The PDK used here is IHP SG13G2 with a modified .lib file: the timing, capacitance and power values were changed, while the .lef, .gds and wire RC files are unchanged. All results below are for the modified .lib, and differ from what the original PDK gives.

===== src/rtl/reg_file_scoreboard_if.sv =====
// Writeback bus into the architectural register file.
//   rd_wb          : writeback write enable
//   rd_address_wb  : writeback destination register
//   rd_data_wb     : writeback data
// master drives the bus (writeback stage); slave receives it (register file).
interface reg_file_scoreboard_if #(
  parameter int unsigned WIDTH          = 32,
  parameter int unsigned REG_ADDR_WIDTH = 5
);
  logic                      rd_wb;
  logic [REG_ADDR_WIDTH-1:0] rd_address_wb;
  logic [WIDTH-1:0]          rd_data_wb;

  modport master (output rd_wb, output rd_address_wb, output rd_data_wb);
  modport slave  (input  rd_wb, input  rd_address_wb, input  rd_data_wb);
endinterface


===== src/rtl/reg_file_scoreboard.sv =====
// Architectural register file with two registered read ports (rs, rt),
// same-cycle writeback bypass, and a pending-write scoreboard for RAW
// hazard detection in decode.
//   clk, rst          : rising-edge clock, asynchronous active-low reset
//   stall             : freeze read ports and issue (writes still commit)
//   flush             : clear scoreboard, drop current read
//   wb                : writeback bus (slave)
//   read_en           : operand read request
//   rs/rt_address     : read port addresses
//   issue_rd(_address): destination of the instruction being issued
//   rs/rt_data        : registered read data
//   rs/rt_busy        : registered pending-write flag at read time
//   read_valid        : rs/rt outputs hold a fresh read
//   reg_file          : storage view of r1..r(REG_COUNT-1), index 0 = r1
module reg_file_scoreboard #(
  parameter int unsigned WIDTH          = 32,
  parameter int unsigned REG_ADDR_WIDTH = 5,
  parameter int unsigned REG_COUNT      = 32
) (
  input  logic                      clk,
  input  logic                      rst,
  input  logic                      stall,
  input  logic                      flush,
  reg_file_scoreboard_if.slave      wb,
  input  logic                      read_en,
  input  logic [REG_ADDR_WIDTH-1:0] rs_address,
  input  logic [REG_ADDR_WIDTH-1:0] rt_address,
  input  logic                      issue_rd,
  input  logic [REG_ADDR_WIDTH-1:0] issue_rd_address,
  output logic [WIDTH-1:0]          rs_data,
  output logic [WIDTH-1:0]          rt_data,
  output logic                      rs_busy,
  output logic                      rt_busy,
  output logic                      read_valid,
  output logic [WIDTH-1:0]          reg_file [0:REG_COUNT-2]
);

  // r0 has no storage; index 0 of busy is tied low.
  logic [WIDTH-1:0]     mem [1:REG_COUNT-1];
  logic [REG_COUNT-1:0] busy;
  logic [REG_COUNT-1:0] busy_next;

  logic             wb_write;
  logic             rs_hit, rt_hit;
  logic [WIDTH-1:0] rs_next, rt_next;
  logic             rs_busy_next, rt_busy_next;

  assign wb_write = wb.rd_wb && (wb.rd_address_wb != '0);

  always_comb begin
    for (int unsigned i = 0; i < REG_COUNT - 1; i++) begin
      reg_file[i] = mem[i + 1];
    end
  end

  // A read that coincides with a writeback to the same register takes the
  // writeback data and reports not-busy, since that data is now current.
  always_comb begin
    rs_hit  = wb_write && (wb.rd_address_wb == rs_address);
    rt_hit  = wb_write && (wb.rd_address_wb == rt_address);
    rs_next = '0;
    rt_next = '0;
    if (rs_address != '0) rs_next = rs_hit ? wb.rd_data_wb : mem[rs_address];
    if (rt_address != '0) rt_next = rt_hit ? wb.rd_data_wb : mem[rt_address];
    rs_busy_next = busy[rs_address] && !rs_hit;
    rt_busy_next = busy[rt_address] && !rt_hit;
  end

  // Clear before set: an issue in the same cycle as a writeback to the same
  // register belongs to a newer instruction, so the bit must stay set.
  always_comb begin
    busy_next = busy;
    if (flush) begin
      busy_next = '0;
    end else begin
      if (wb_write) busy_next[wb.rd_address_wb] = 1'b0;
      if (issue_rd && !stall && (issue_rd_address != '0))
        busy_next[issue_rd_address] = 1'b1;
    end
    busy_next[0] = 1'b0;
  end

  always_ff @(posedge clk or negedge rst) begin
    if (!rst) begin
      for (int unsigned i = 1; i < REG_COUNT; i++) mem[i] <= '0;
    end else if (wb_write) begin
      mem[wb.rd_address_wb] <= wb.rd_data_wb;
    end
  end

  always_ff @(posedge clk or negedge rst) begin
    if (!rst) busy <= '0;
    else      busy <= busy_next;
  end

  always_ff @(posedge clk or negedge rst) begin
    if (!rst) begin
      rs_data    <= '0;
      rt_data    <= '0;
      rs_busy    <= 1'b0;
      rt_busy    <= 1'b0;
      read_valid <= 1'b0;
    end else if (flush) begin
      read_valid <= 1'b0;
    end else if (!stall) begin
      read_valid <= read_en;
      if (read_en) begin
        rs_data <= rs_next;
        rt_data <= rt_next;
        rs_busy <= rs_busy_next;
        rt_busy <= rt_busy_next;
      end
    end
  end

endmodule


===== src/flat_wrapper.sv =====
// flat-port wrapper written by rule: the top's interface ports become plain ports
module reg_file_scoreboard_flat 
#(
  parameter int unsigned WIDTH          = 32,
  parameter int unsigned REG_ADDR_WIDTH = 5,
  parameter int unsigned REG_COUNT      = 32
)
  (clk, rst, stall, flush, read_en, rs_address, rt_address, issue_rd, issue_rd_address, rs_data, rt_data, rs_busy, rt_busy, read_valid, reg_file, wb_rd_wb, wb_rd_address_wb, wb_rd_data_wb);
  reg_file_scoreboard_if #(.WIDTH(WIDTH), .REG_ADDR_WIDTH(REG_ADDR_WIDTH)) wb_i ();
  input  logic clk;
  input  logic rst;
  input  logic stall;
  input  logic flush;
  input  logic read_en;
  input  logic [REG_ADDR_WIDTH-1:0] rs_address;
  input  logic [REG_ADDR_WIDTH-1:0] rt_address;
  input  logic issue_rd;
  input  logic [REG_ADDR_WIDTH-1:0] issue_rd_address;
  output logic [WIDTH-1:0] rs_data;
  output logic [WIDTH-1:0] rt_data;
  output logic rs_busy;
  output logic rt_busy;
  output logic read_valid;
  output logic [WIDTH-1:0] reg_file[0:REG_COUNT-2];
  input wire logic [$bits(wb_i.rd_wb)-1:0] wb_rd_wb;
  input wire logic [$bits(wb_i.rd_address_wb)-1:0] wb_rd_address_wb;
  input wire logic [$bits(wb_i.rd_data_wb)-1:0] wb_rd_data_wb;
  assign wb_i.rd_wb = wb_rd_wb;
  assign wb_i.rd_address_wb = wb_rd_address_wb;
  assign wb_i.rd_data_wb = wb_rd_data_wb;
  reg_file_scoreboard #(.WIDTH(WIDTH), .REG_ADDR_WIDTH(REG_ADDR_WIDTH), .REG_COUNT(REG_COUNT)) u_core (.clk(clk), .rst(rst), .stall(stall), .flush(flush), .wb(wb_i), .read_en(read_en), .rs_address(rs_address), .rt_address(rt_address), .issue_rd(issue_rd), .issue_rd_address(issue_rd_address), .rs_data(rs_data), .rt_data(rt_data), .rs_busy(rs_busy), .rt_busy(rt_busy), .read_valid(read_valid), .reg_file(reg_file));
endmodule

===== config.mk =====
export PLATFORM = ihp-sg13g2
export DESIGN_NAME = reg_file_scoreboard_flat
export DESIGN_NICKNAME = d
export VERILOG_FILES = /design/src/rtl/reg_file_scoreboard_if.sv /design/src/rtl/reg_file_scoreboard.sv /design/src/flat_wrapper.sv
export SDC_FILE = /design/constraint.sdc
export NUM_CORES = 2
export LEC_CHECK = 0
export ABC_AREA = 1
export BUFFER_PORTS_ARGS = -buffer_cell sg13g2_buf_1
export CAP_MARGIN = 5
export CORE_MARGIN = 20
export CORE_UTILIZATION = 46
export CTS_CLUSTER_DIAMETER = 100
export DETAILED_ROUTE_END_ITERATION = 10
export LIB_FILES = /design/modified/sg13g2_stdcell_typ_1p20V_25C.lib
export PLACE_DENSITY = 0.68
export REMOVE_ABC_BUFFERS = 1
export SLEW_MARGIN = 20
export SYNTH_ARGS = -nofsm -noshare
export SYNTH_HDL_FRONTEND = slang
export SYNTH_SLANG_ARGS = --single-unit

===== constraint.sdc =====
create_clock -name clk -period 1.9 [get_ports clk]
set_clock_uncertainty 0.2 [all_clocks]
set_input_delay 0.19 -clock clk [delete_from_list [all_inputs] [get_ports clk]]
set_output_delay 0.19 -clock clk [all_outputs]
set_load 0.02 [all_outputs]

===== ihp-sg13g2_excerpts/config.mk =====
# From ihp-sg13g2/config.mk (excerpt)
# The design's config.mk overrides what is set with ?=.
export DONT_USE_CELLS += \
sg13g2_lgcp_1 \
sg13g2_sighold \
sg13g2_slgcp_1 \
sg13g2_dfrbp_2
export MIN_ROUTING_LAYER    ?= Metal2
export MAX_ROUTING_LAYER    ?= Metal5

===== ihp-sg13g2_excerpts/tech.lef =====
# From ihp-sg13g2/lef/sg13g2_tech.lef (excerpt)
LAYER Metal2
  TYPE ROUTING ;
  DIRECTION VERTICAL ;
  PITCH 0.48 ;
  WIDTH 0.20 ;
END Metal2
LAYER Metal3
  TYPE ROUTING ;
  DIRECTION HORIZONTAL ;
  PITCH 0.42 ;
  WIDTH 0.20 ;
END Metal3
LAYER Metal4
  TYPE ROUTING ;
  DIRECTION VERTICAL ;
  PITCH 0.48 ;
  WIDTH 0.20 ;
END Metal4
LAYER Metal5
  TYPE ROUTING ;
  DIRECTION HORIZONTAL ;
  PITCH 0.42 ;
  WIDTH 0.20 ;
END Metal5
# From ihp-sg13g2/lef/sg13g2_stdcell.lef (excerpt)
SITE CoreSite
  CLASS CORE ;
  SIZE 0.48 BY 3.78 ;
END CoreSite

===== ihp-sg13g2_excerpts/setRC.tcl =====
# From ihp-sg13g2/setRC.tcl (excerpt)
# kohm/um and pF/um, for estimates until the routed wires are extracted.
set_layer_rc -layer Metal2 -resistance 2.53519E-03 -capacitance 1.69121E-04
set_layer_rc -layer Metal3 -resistance 1.54329E-03 -capacitance 1.82832E-04
set_layer_rc -layer Metal4 -resistance 6.31424E-04 -capacitance 1.66454E-04
set_layer_rc -layer Metal5 -resistance 6.84051E-04 -capacitance 8.57431E-05
set_wire_rc -signal -resistance 2.07259E-03 -capacitance 1.73072E-04
set_wire_rc -clock -resistance 2.48603E-03 -capacitance 1.44812E-04

===== ihp-sg13g2_excerpts/modified/cells.lib =====
/* modified .lib (not the original values) */
/* An excerpt, not the whole library; the values are the modified ones that the flow read. Cells:
   for some kinds of gate, the type with the most total area after synthesis. It also covers part of
   the worst setup path after layout. Delay tables are given for some arcs of that path, cut to the
   rows and columns near its slews and loads. Where several tables fit an arc's edges, the slowest
   sets its delay; tables that set no delay on this path are left out. The other tables are samples,
   cut to their first index points. Everything else is left out. */
/* /design/modified/sg13g2_stdcell_typ_1p20V_25C.lib (modified) */
library (sg13g2_stdcell_typ_1p20V_25C) {
  delay_model : table_lookup;
  capacitive_load_unit (1,pf);
  leakage_power_unit : "1pW";
  time_unit : "1ns";
  voltage_unit : "1V";
  nom_voltage : 1.2;
  power_lut_template (POWER_7x7ds1) {
    variable_1 : input_transition_time;
    variable_2 : total_output_net_capacitance;
  }
  lu_table_template (TIMING_DELAY_7x7ds1) {
    variable_1 : input_net_transition;
    variable_2 : total_output_net_capacitance;
  }
  power_lut_template (passive_POWER_7x1ds1) {
    variable_1 : input_transition_time;
  }
  cell (sg13g2_a21oi_1) {
    area : 9.072;
    cell_leakage_power : 155.689;
    pin (Y) {
      direction : "output";
      function : "!((A1*A2)+B1)";
      max_capacitance : 0.3;
    }
    pin (A1) {
      direction : "input";
      capacitance : 0.00244128;
      rise_capacitance : 0.0024186;
      fall_capacitance : 0.00246396;
    }
    pin (A2) {
      direction : "input";
      capacitance : 0.00247009;
      rise_capacitance : 0.00250761;
      fall_capacitance : 0.00243256;
    }
    pin (B1) {
      direction : "input";
      capacitance : 0.00233141;
      rise_capacitance : 0.00238853;
      fall_capacitance : 0.00227431;
    }
  }
  cell (sg13g2_a22oi_1) {
    area : 10.8486;
    pin (Y) {
      direction : "output";
      function : "!((A1*A2)+(B1*B2))";
      max_capacitance : 0.3;
      timing () {
        related_pin : "B2";
        timing_sense : negative_unate;
        timing_type : combinational;
        when : "(A1 * !A2)";
        cell_rise (TIMING_DELAY_7x7ds1) {
          index_1 ("0.0186, 0.0966, 0.174");
          index_2 ("0.001, 0.0234");
          values ( \
            "0.0415453, 0.154098", \
            "0.0652106, 0.184155", \
            "0.0802401, 0.212814" \
          );
        }
      }
    }
    pin (A1) {
      direction : "input";
      capacitance : 0.00251392;
      rise_capacitance : 0.00249526;
      fall_capacitance : 0.00253259;
    }
    pin (A2) {
      direction : "input";
      capacitance : 0.00250751;
      rise_capacitance : 0.00254912;
      fall_capacitance : 0.00246591;
    }
    pin (B1) {
      direction : "input";
      capacitance : 0.00246067;
      rise_capacitance : 0.00257179;
      fall_capacitance : 0.00234957;
    }
    pin (B2) {
      direction : "input";
      capacitance : 0.00244247;
      rise_capacitance : 0.00249382;
      fall_capacitance : 0.00239112;
    }
  }
  cell (sg13g2_and3_1) {
    area : 12.7008;
    cell_leakage_power : 291.857;
    pin (X) {
      direction : "output";
      function : "(A*B*C)";
      max_capacitance : 0.3;
      timing () {
        related_pin : "A";
        timing_sense : positive_unate;
        timing_type : combinational;
        cell_rise (TIMING_DELAY_7x7ds1) {
          index_1 ("0.0186, 0.0966, 0.174");
          index_2 ("0.001, 0.0234, 0.039");
          values ( \
            "0.0872034, 0.160543, 0.203187", \
            "0.118049, 0.191883, 0.234807", \
            "0.140504, 0.215827, 0.258772" \
          );
        }
      }
    }
    pin (A) {
      direction : "input";
      capacitance : 0.00230751;
      rise_capacitance : 0.00230103;
      fall_capacitance : 0.00231398;
    }
    pin (B) {
      direction : "input";
      capacitance : 0.00228811;
      rise_capacitance : 0.00232644;
      fall_capacitance : 0.00224978;
    }
    pin (C) {
      direction : "input";
      capacitance : 0.00229546;
      rise_capacitance : 0.00234472;
      fall_capacitance : 0.0022462;
    }
  }
  cell (sg13g2_buf_1) {
    area : 7.2576;
    pin (X) {
      direction : "output";
      function : "A";
      max_capacitance : 0.3;
      timing () {
        related_pin : "A";
        timing_sense : positive_unate;
        timing_type : combinational;
        cell_rise (TIMING_DELAY_7x7ds1) {
          index_1 ("0.0186, 0.0966, 0.174");
          index_2 ("0.001, 0.0234, 0.039, 0.0648");
          values ( \
            "0.0347906, 0.0807205, 0.111224, 0.161573", \
            "0.058082, 0.10446, 0.135012, 0.185283", \
            "0.0726516, 0.119545, 0.15004, 0.200395" \
          );
        }
        cell_fall (TIMING_DELAY_7x7ds1) {
          index_1 ("0.0966, 0.174, 0.3294");
          index_2 ("0.0234, 0.039, 0.0648, 0.108");
          values ( \
            "0.0994952, 0.123959, 0.164167, 0.23136", \
            "0.114425, 0.138965, 0.17928, 0.246446", \
            "0.136212, 0.160686, 0.201046, 0.268234" \
          );
        }
      }
    }
    pin (A) {
      direction : "input";
      capacitance : 0.00160701;
      rise_capacitance : 0.00162784;
      fall_capacitance : 0.00158618;
    }
  }
  cell (sg13g2_buf_8) {
    area : 23.5872;
    cell_leakage_power : 1184.5;
    pin (X) {
      direction : "output";
      function : "A";
      max_capacitance : 2.4;
    }
    pin (A) {
      direction : "input";
      capacitance : 0.0060817;
      rise_capacitance : 0.00618328;
      fall_capacitance : 0.00598013;
    }
  }
  cell (sg13g2_dfrbpq_1) {
    area : 48.9888;
    cell_leakage_power : 1327.34;
    pin (Q) {
      direction : "output";
      function : "IQ";
      max_capacitance : 0.3;
      timing () {
        related_pin : "CLK";
        timing_sense : non_unate;
        timing_type : rising_edge;
        cell_rise (TIMING_DELAY_7x7ds1) {
          index_1 ("0.0186, 0.0966, 0.174");
          index_2 ("0.001, 0.0234");
          values ( \
            "0.140681, 0.1994", \
            "0.174495, 0.233732", \
            "0.197597, 0.256725" \
          );
        }
      }
    }
    pin (CLK) {
      direction : "input";
      capacitance : 0.00296356;
      rise_capacitance : 0.0031772;
      fall_capacitance : 0.0027143;
      internal_power () {
        rise_power (passive_POWER_7x1ds1) {
          index_1 ("0.0186, 0.0966, 0.174");
          values ( \
            "0.00839557, 0.00810198, 0.00812204" \
          );
        }
      }
    }
    pin (D) {
      direction : "input";
      capacitance : 0.00151899;
      rise_capacitance : 0.0015082;
      fall_capacitance : 0.0015298;
    }
    pin (RESET_B) {
      direction : "input";
      capacitance : 0.00544273;
      rise_capacitance : 0.00545335;
      fall_capacitance : 0.00543387;
    }
    ff (IQ,IQN) {
      clear : "RESET_B'";
      clocked_on : "CLK";
      next_state : "D";
    }
  }
  cell (sg13g2_dlygate4sd3_1) {
    area : 16.3296;
    pin (X) {
      direction : "output";
      function : "A";
      max_capacitance : 0.3;
      timing () {
        related_pin : "A";
        timing_sense : positive_unate;
        timing_type : combinational;
        cell_rise (TIMING_DELAY_7x7ds1) {
          index_1 ("0.0186, 0.0966, 0.174");
          index_2 ("0.001, 0.0234");
          values ( \
            "0.241536, 0.296069", \
            "0.269968, 0.324528", \
            "0.290972, 0.345473" \
          );
        }
      }
    }
    pin (A) {
      direction : "input";
      capacitance : 0.00106624;
      rise_capacitance : 0.00105304;
      fall_capacitance : 0.00107945;
    }
  }
  cell (sg13g2_inv_1) {
    area : 5.4432;
    cell_leakage_power : 80.0141;
    pin (Y) {
      direction : "output";
      function : "!(A)";
      max_capacitance : 0.3;
      timing () {
        related_pin : "A";
        timing_sense : negative_unate;
        timing_type : combinational;
        cell_fall (TIMING_DELAY_7x7ds1) {
          index_1 ("0.0966, 0.174");
          index_2 ("0.039, 0.0648");
          values ( \
            "0.101063, 0.138879", \
            "0.127512, 0.168908" \
          );
        }
      }
    }
    pin (A) {
      direction : "input";
      capacitance : 0.00220794;
      rise_capacitance : 0.00224778;
      fall_capacitance : 0.0021681;
    }
  }
  cell (sg13g2_mux2_1) {
    area : 18.144;
    cell_leakage_power : 608.457;
    pin (X) {
      direction : "output";
      function : "(!S*A0)+(S*A1)";
      max_capacitance : 0.3;
      timing () {
        related_pin : "A0";
        timing_sense : positive_unate;
        timing_type : combinational;
        cell_rise (TIMING_DELAY_7x7ds1) {
          index_1 ("0.0186, 0.0966, 0.174");
          index_2 ("0.001, 0.0234, 0.039");
          values ( \
            "0.0552114, 0.104564, 0.135585", \
            "0.0800298, 0.129615, 0.160704", \
            "0.0969185, 0.147128, 0.178316" \
          );
        }
      }
    }
    pin (A0) {
      direction : "input";
      capacitance : 0.00194638;
      rise_capacitance : 0.00197611;
      fall_capacitance : 0.00191666;
    }
    pin (A1) {
      direction : "input";
      capacitance : 0.00201923;
      rise_capacitance : 0.00204883;
      fall_capacitance : 0.00198962;
    }
    pin (S) {
      direction : "input";
      capacitance : 0.00353522;
      rise_capacitance : 0.00356761;
      fall_capacitance : 0.00350282;
    }
  }
  cell (sg13g2_nand2_1) {
    area : 7.2576;
    cell_leakage_power : 211.239;
    pin (Y) {
      direction : "output";
      function : "!(A*B)";
      max_capacitance : 0.3;
      internal_power () {
        related_pin : "B";
        rise_power (POWER_7x7ds1) {
          index_1 ("0.0186, 0.0966");
          index_2 ("0.001, 0.0234");
          values ( \
            "0.00132352, 0.00142363", \
            "0.00122002, 0.00133127" \
          );
        }
      }
    }
    pin (A) {
      direction : "input";
      capacitance : 0.00256848;
      rise_capacitance : 0.0026056;
      fall_capacitance : 0.00253136;
    }
    pin (B) {
      direction : "input";
      capacitance : 0.00265053;
      rise_capacitance : 0.00275547;
      fall_capacitance : 0.00254558;
    }
  }
  cell (sg13g2_nand4_1) {
    area : 10.8864;
    pin (Y) {
      direction : "output";
      function : "!(A*B*C*D)";
      max_capacitance : 0.3;
      timing () {
        related_pin : "C";
        timing_sense : negative_unate;
        timing_type : combinational;
        cell_fall (TIMING_DELAY_7x7ds1) {
          index_1 ("0.0186, 0.0966");
          index_2 ("0.001, 0.0234");
          values ( \
            "0.061768, 0.200549", \
            "0.0817752, 0.22394" \
          );
        }
      }
    }
    pin (A) {
      direction : "input";
      capacitance : 0.00255522;
      rise_capacitance : 0.0025832;
      fall_capacitance : 0.00252723;
    }
    pin (B) {
      direction : "input";
      capacitance : 0.0026792;
      rise_capacitance : 0.00276521;
      fall_capacitance : 0.00259318;
    }
    pin (C) {
      direction : "input";
      capacitance : 0.00269587;
      rise_capacitance : 0.00279319;
      fall_capacitance : 0.00259855;
    }
    pin (D) {
      direction : "input";
      capacitance : 0.00266941;
      rise_capacitance : 0.00277793;
      fall_capacitance : 0.0025609;
    }
  }
  cell (sg13g2_nor2_1) {
    area : 7.2576;
    cell_leakage_power : 112.776;
    pin (Y) {
      direction : "output";
      function : "!(A+B)";
      max_capacitance : 0.3;
      timing () {
        related_pin : "B";
        timing_sense : negative_unate;
        timing_type : combinational;
        cell_fall (TIMING_DELAY_7x7ds1) {
          index_1 ("0.0186, 0.0966");
          index_2 ("0.001, 0.0234");
          values ( \
            "0.0149183, 0.0501436", \
            "0.0293736, 0.0814511" \
          );
        }
      }
    }
    pin (A) {
      direction : "input";
      capacitance : 0.00228051;
      rise_capacitance : 0.00225914;
      fall_capacitance : 0.00230189;
    }
    pin (B) {
      direction : "input";
      capacitance : 0.00218929;
      rise_capacitance : 0.00224458;
      fall_capacitance : 0.00213401;
    }
  }
  cell (sg13g2_o21ai_1) {
    area : 9.072;
    cell_leakage_power : 322.932;
    pin (Y) {
      direction : "output";
      function : "!((A1+A2)*B1)";
      max_capacitance : 0.3;
      timing () {
        related_pin : "A1";
        timing_sense : negative_unate;
        timing_type : combinational;
        cell_rise (TIMING_DELAY_7x7ds1) {
          index_1 ("0.0186, 0.0966, 0.174");
          index_2 ("0.001, 0.0234, 0.039");
          values ( \
            "0.0387681, 0.129704, 0.191971", \
            "0.055302, 0.148499, 0.21093", \
            "0.0660527, 0.164584, 0.227243" \
          );
        }
      }
      internal_power () {
        related_pin : "B1";
        rise_power (POWER_7x7ds1) {
          index_1 ("0.0186, 0.0966");
          index_2 ("0.001, 0.0234");
          values ( \
            "0.00103568, 0.00134975", \
            "0.000941892, 0.00120541" \
          );
        }
      }
    }
    pin (A1) {
      direction : "input";
      capacitance : 0.00279839;
      rise_capacitance : 0.00287527;
      fall_capacitance : 0.0027215;
    }
    pin (A2) {
      direction : "input";
      capacitance : 0.0027727;
      rise_capacitance : 0.00292786;
      fall_capacitance : 0.00261754;
    }
    pin (B1) {
      direction : "input";
      capacitance : 0.00266399;
      rise_capacitance : 0.00273868;
      fall_capacitance : 0.0025893;
    }
  }
  cell (sg13g2_or2_1) {
    area : 9.072;
    cell_leakage_power : 279.195;
    pin (X) {
      direction : "output";
      function : "(A+B)";
      max_capacitance : 0.3;
      timing () {
        related_pin : "A";
        timing_sense : positive_unate;
        timing_type : combinational;
        cell_rise (TIMING_DELAY_7x7ds1) {
          index_1 ("0.0186, 0.0966, 0.174");
          index_2 ("0.001, 0.0234, 0.039");
          values ( \
            "0.03382, 0.0734046, 0.0994644", \
            "0.0561182, 0.0960168, 0.122108", \
            "0.0704982, 0.110918, 0.136985" \
          );
        }
      }
    }
    pin (A) {
      direction : "input";
      capacitance : 0.00199969;
      rise_capacitance : 0.00199203;
      fall_capacitance : 0.00200733;
    }
    pin (B) {
      direction : "input";
      capacitance : 0.00186067;
      rise_capacitance : 0.00190266;
      fall_capacitance : 0.00181867;
    }
  }
  cell (sg13g2_xnor2_1) {
    area : 14.5152;
    cell_leakage_power : 262.935;
    pin (Y) {
      direction : "output";
      function : "!(A^B)";
      max_capacitance : 0.3;
      timing () {
        related_pin : "A";
        timing_sense : non_unate;
        timing_type : combinational;
        cell_rise (TIMING_DELAY_7x7ds1) {
          index_1 ("0.0186, 0.0966");
          index_2 ("0.001, 0.0234");
          values ( \
            "0.0603797, 0.206921", \
            "0.090951, 0.242627" \
          );
        }
      }
    }
    pin (A) {
      direction : "input";
      capacitance : 0.004385;
      rise_capacitance : 0.00441088;
      fall_capacitance : 0.00435911;
    }
    pin (B) {
      direction : "input";
      capacitance : 0.00396888;
      rise_capacitance : 0.0039855;
      fall_capacitance : 0.00395227;
    }
  }
}

The following results are with the modified .lib, not the original.
The excerpt's cells in the synthesized netlist --
Instances and area:
- dfrbpq_1 | number 1090, total area 53397.8 µm²
- o21ai_1 | number 2340, total area 21228.5 µm²
- nand2_1 | number 1337, total area 9703.4 µm²
- nor2_1 | number 1272, total area 9231.7 µm²
- buf_8 | number 204, total area 4811.8 µm²
- a21oi_1 | number 416, total area 3774.0 µm²
- inv_1 | number 583, total area 3173.4 µm²
- buf_1 | number 329, total area 2387.8 µm²
- a22oi_1 | number 77, total area 835.3 µm²
- xnor2_1 | number 10, total area 145.2 µm²
- nand4_1 | number 6, total area 65.3 µm²
- or2_1 | number 6, total area 54.4 µm²
- and3_1 | number 3, total area 38.1 µm²
- mux2_1 | number 2, total area 36.3 µm²
- types not in the excerpt (18) | number 886, total area 9786.9 µm²
- all cells | number 8561, total area 118669.7 µm²

Cell delays on the worst setup path of the routed design --
Loads are pin plus wire capacitance. Wire resistance can move a delay away from a plain table lookup.
Launch: path type input -> register, input arrival 0.1900 ns
Arcs:
- dlygate4sd3_1 | timing arc A -> X, edges rise -> rise, wire delay to the input 0.0004 ns, input transition 0.0007 ns, output load 0.0232 pF, arc delay 0.2887 ns, output arrival 0.4790 ns
- buf_1 | timing arc A -> X, edges rise -> rise, wire delay to the input 0.0007 ns, input transition 0.0766 ns, output load 0.0202 pF, arc delay 0.0916 ns, output arrival 0.5713 ns
- buf_1 | timing arc A -> X, edges rise -> rise, wire delay to the input 0.0002 ns, input transition 0.0632 ns, output load 0.0249 pF, arc delay 0.0972 ns, output arrival 0.6687 ns
- nand4_1 | timing arc C -> Y, edges rise -> fall, wire delay to the input 0.0002 ns, input transition 0.0755 ns, output load 0.0202 pF, arc delay 0.1970 ns, output arrival 0.8660 ns
- nor2_2 | timing arc B -> Y, edges fall -> rise, wire delay to the input 0.0003 ns, input transition 0.2117 ns, output load 0.0383 pF, arc delay 0.1513 ns, output arrival 1.0175 ns
- inv_1 | timing arc A -> Y, edges rise -> fall, wire delay to the input 0.0012 ns, input transition 0.1328 ns, output load 0.0644 pF, arc delay 0.1510 ns, output arrival 1.1696 ns
- buf_1 | timing arc A -> X, edges fall -> fall, wire delay to the input 0.0023 ns, input transition 0.1360 ns, output load 0.0584 pF, arc delay 0.1600 ns, output arrival 1.3320 ns
- a22oi_1 | timing arc B2 -> Y, edges fall -> rise, wire delay to the input 0.0033 ns, input transition 0.1300 ns, output load 0.0033 pF, arc delay 0.0845 ns, output arrival 1.4198 ns
- dlygate4sd3_1 | timing arc A -> X, edges rise -> rise, wire delay to the input 0.0000 ns, input transition 0.0653 ns, output load 0.0037 pF, arc delay 0.2651 ns, output arrival 1.6849 ns
- nor2_1 | timing arc B -> Y, edges rise -> fall, wire delay to the input 0.0000 ns, input transition 0.0259 ns, output load 0.0038 pF, arc delay 0.0209 ns, output arrival 1.7058 ns
- dlygate4sd3_1 | timing arc A -> X, edges fall -> fall, wire delay to the input 0.0000 ns, input transition 0.0345 ns, output load 0.0040 pF, arc delay 0.2648 ns, output arrival 1.9706 ns
End of the path: data arrival time 1.9706 ns, required time 1.8662 ns, setup slack -0.1044 ns

The following results are with the modified .lib, not the original.
==> metrics.md <==
| Metric | Value |
|---|---|
| Outcome | `finished, violations left` |
| Failing checks | `max-fanout violations, negative setup slack` |
| Synth Warn # | `1` |
| Starting Density | `between 40% and 50%` |
| Synth cell types | `32` |
| Cell taking the most area after synthesis | `dfrbpq_1` |
| First-pass iteration count of the detailed router | `5` |
| Post-Place Cell Area | `around 120000 um^2` |
| GRT Overall Usage | `19.95%` |
| Most frequent cell after synthesis | `o21ai_1` |
| Largest net degree at the start of global routing | `17` |
| Fin util | `between 50% and 60%` |
| Vias | `between 70k and 80k` |
| Hold WC Path Type | `reg -> reg` |
| Area grow syn2layout | `13.62%` |
| Drt wl/cell | `between 40 and 50 um` |
| Share of cells above drive strength 1 | `4.307%` |
| Worst-path maximum fanout | `7` |
| Global-route wire length before repair | `649900 um` |
| Worst setup EP type | `register` |
| Register area share after synthesis | `between 40% and 50%` |
| Input/output buffers | `approximately 1.1k` |
| DIE WIDTH | `around 550 um` |
| Post-route setup slack | `-0.1044 ns` |
| Total Wirelength | `484700 um` |
| Clock transition at path regs | `around 0.020 ns` |
| Tap cell count | `0` |
| Layout Nets | `between 10k and 15k` |
| DP HPWL | `~390000 um` |
| Crit Path Category | `in -> reg` |
| Syn_area_per_cell | `~14 um^2` |
| RD Place Congestion | `~0.65` |
| Vias in the first global route | `roughly 67k` |
| Synth top area share | `about 45%` |
| Final setup TNS | `-0.1645 ns` |
| Final hold vios | `0` |
| Clk Latency, worst-skew pair | `0.27 ns` |
| Gate Count Post-Synth | `8561` |
| CTS H-tree lvls | `5` |
| Post-DRT Antenna Nets | `0` |
| Core area | `between 200000 and 300000 um^2` |
| Vias/cell | `a little over 7` |
| Die Area | `300200 um^2` |
| Max-fanout violation count | `1` |
| RSZ-0062 raised after global routing | `false` |
| I/O pins | `roughly 1.1k` |
| Pwr Total | `61.96 mW` |
| Period Utilization, post-route | `105.5%` |
| Top_reg_cell synth | `dfrbpq_1` |
| CTS tree | `done` |
| GRT Residual Overflow | `0` |
| Cell area after layout | `between 100000 and 150000 um^2` |
| Final Max Slew Viols | `0` |
| Num CTS Buffers | `between 150 and 200` |
| LEAKAGE | `between 15000 and 20000 nW` |
| Cell area after synthesis | `118700 um^2` |
| Startpoint types | `input pin` |
| PwrDens | `around 460 nW/um^2` |
| Worst Max-Slew Pin Slew | `just under 0.8 ns` |
| Initial DRC Count | `approximately 8.4k` |
| Final setup fails | `5` |
| Post-layout minimum cycle time | `roughly 2.0 ns` |
| Fmax | `between 0.4 and 0.5 GHz` |
| Synth area leaders | `dfrbpq_1 (45%), o21ai_1 (18%), nand2_1 (8.2%)` |
| #FFs+latches synth | `~1.1k` |
| Worst R2R Setup Slack | `about 0.77 ns` |
| Top cells by count, synth | `o21ai_1 (2340), nand2_1 (1337), nor2_1 (1272)` |
| Initial antenna violation count | `7` |
| FP Rows | `between 100 and 150` |
| # DRC | `0` |
| Buffer depth of the longest clock path | `4` |
| CTS root buf | `buf_16` |
| Worst path required time | `about 1.9 ns` |
| CTS sink count | `between 1k and 1.5k` |
| Slew Limit Headroom | `around 68%` |
| Peak supply drop | `~17 mV` |
| Maxcap violations | `0` |
| Worst EP arrival | `1.97 ns` |
| Die Ht | `approximately 550 um` |
| Diodes inserted | `0` |
[sequential cells by signal, summed over array words and instances (netlist names)]
| name | count |
|---|---|
| u_core.reg_file | 992 |
| u_core.rs_busy | 1 |
| u_core.rs_data | 32 |
| u_core.busy | 31 |
| u_core.rt_busy | 1 |
| u_core.rt_data | 32 |
| u_core.read_valid | 1 |
[cell usage in the layout (no fill, tap or decap), types with 5 or more instances in the layout]
cell type,synthesis,layout
nand2b_1,12,12
nand3_1,99,99
nor2_2,9,11
dlygate4sd3_1,0,57
nor2b_1,46,46
inv_8,4,5
nor2_1,1272,1270
buf_1,329,2335
xnor2_1,10,10
inv_2,13,15
buf_2,204,186
buf_16,10,202
nand2_1,1337,1337
inv_4,5,6
nand4_1,6,6
dfrbpq_1,1090,1090
nor3_2,8,8
buf_8,204,5
a22oi_1,77,77
buf_4,229,7
nor4_1,7,7
or2_1,6,6
nor3_1,232,232
a21oi_1,416,416
o21ai_1,2340,2340
inv_1,583,581
[cell type report]
cell class              count  area (um^2)
fillers                 14797       120200
flip-flops and latches   1090        53400
multi-input cells        5890        49060
repair buffers           2578        19560
clock buffers             214         9382
inverters                 605         3398
clock inverters             2        29.03
[final timing paths]
check,startpoint,end,depth (start not counted)
setup reg to reg,u_core.busy[13],u_core.busy[13],4
hold reg to reg,u_core.rt_data[7],u_core.rt_data[7],2
max in group asynchronous,rst,u_core.reg_file[89],5
min in group asynchronous,rst,u_core.reg_file[117],2
setup / recovery,wb_rd_wb,u_core.busy[13],11
hold / removal,u_core.rt_data[7],u_core.rt_data[7],2
[kinds of logic (layout without fill, tap and decap cells)]
| logic type | after synthesis | count (layout) | synth area share [%] |
|---|---|---|---|
| AND/OR/NAND/NOR | 3044 | 3044 | 19.40 |
| AO/OA/AOI/OAI | 2834 | 2834 | 21.78 |
| buffers and inverters | 1581 | 3399 | 13.67 |
| flip-flops | 1090 | 1090 | 45.00 |
| XOR/XNOR | 10 | 10 | 0.1223 |
| multiplexers | 2 | 2 | 0.03058 |
[layer usage]
| layer | vias up | GRT usage [%] | wire, um |
|---|---|---|---|
| Metal1 | 32454 | - | - |
| Metal2 | 35341 | 41.36 | 187400 |
| Metal3 | 5887 | 35.42 | 235200 |
| Metal4 | 583 | 2.918 | 53360 |
| Metal5 | - | 0.7083 | 8797 |
[power by group]
group,switching [mW],internal (mW)
clock,7.33,10.3
combinational,9.53,2.75
sequential,4.03,28.0
[through the flow]
stage	setup slack, ns	instances	hold WS (ns)
2_1_floorplan	-0.6857	7585	0.03501
3_3_place_gp	-0.2435	10106	0.02967
3_5_place_dp	-0.2073	10106	0.03496
4_1_cts	0.005681	10379	0.006226
5_1_grt	0.008265	10379	0.01875
6_report	-0.1044	10379	0.04176
[worst max-delay path, stage by stage]
cell           delay (ns)
dlygate4sd3_1        0.29
buf_1                0.09
buf_1                0.10
nand4_1              0.20
nor2_2               0.15
inv_1                0.15
buf_1                0.16
a22oi_1              0.08
dlygate4sd3_1        0.27
nor2_1               0.02
dlygate4sd3_1        0.26
[repair_timing]
item                       CTS  global route
setup buffers                0             0
gates resized for setup      0             4
hold buffers                57             0
setup endpoints to repair    0             7
hold endpoints to repair   724             0
Power figures use the tool's default switching activity.
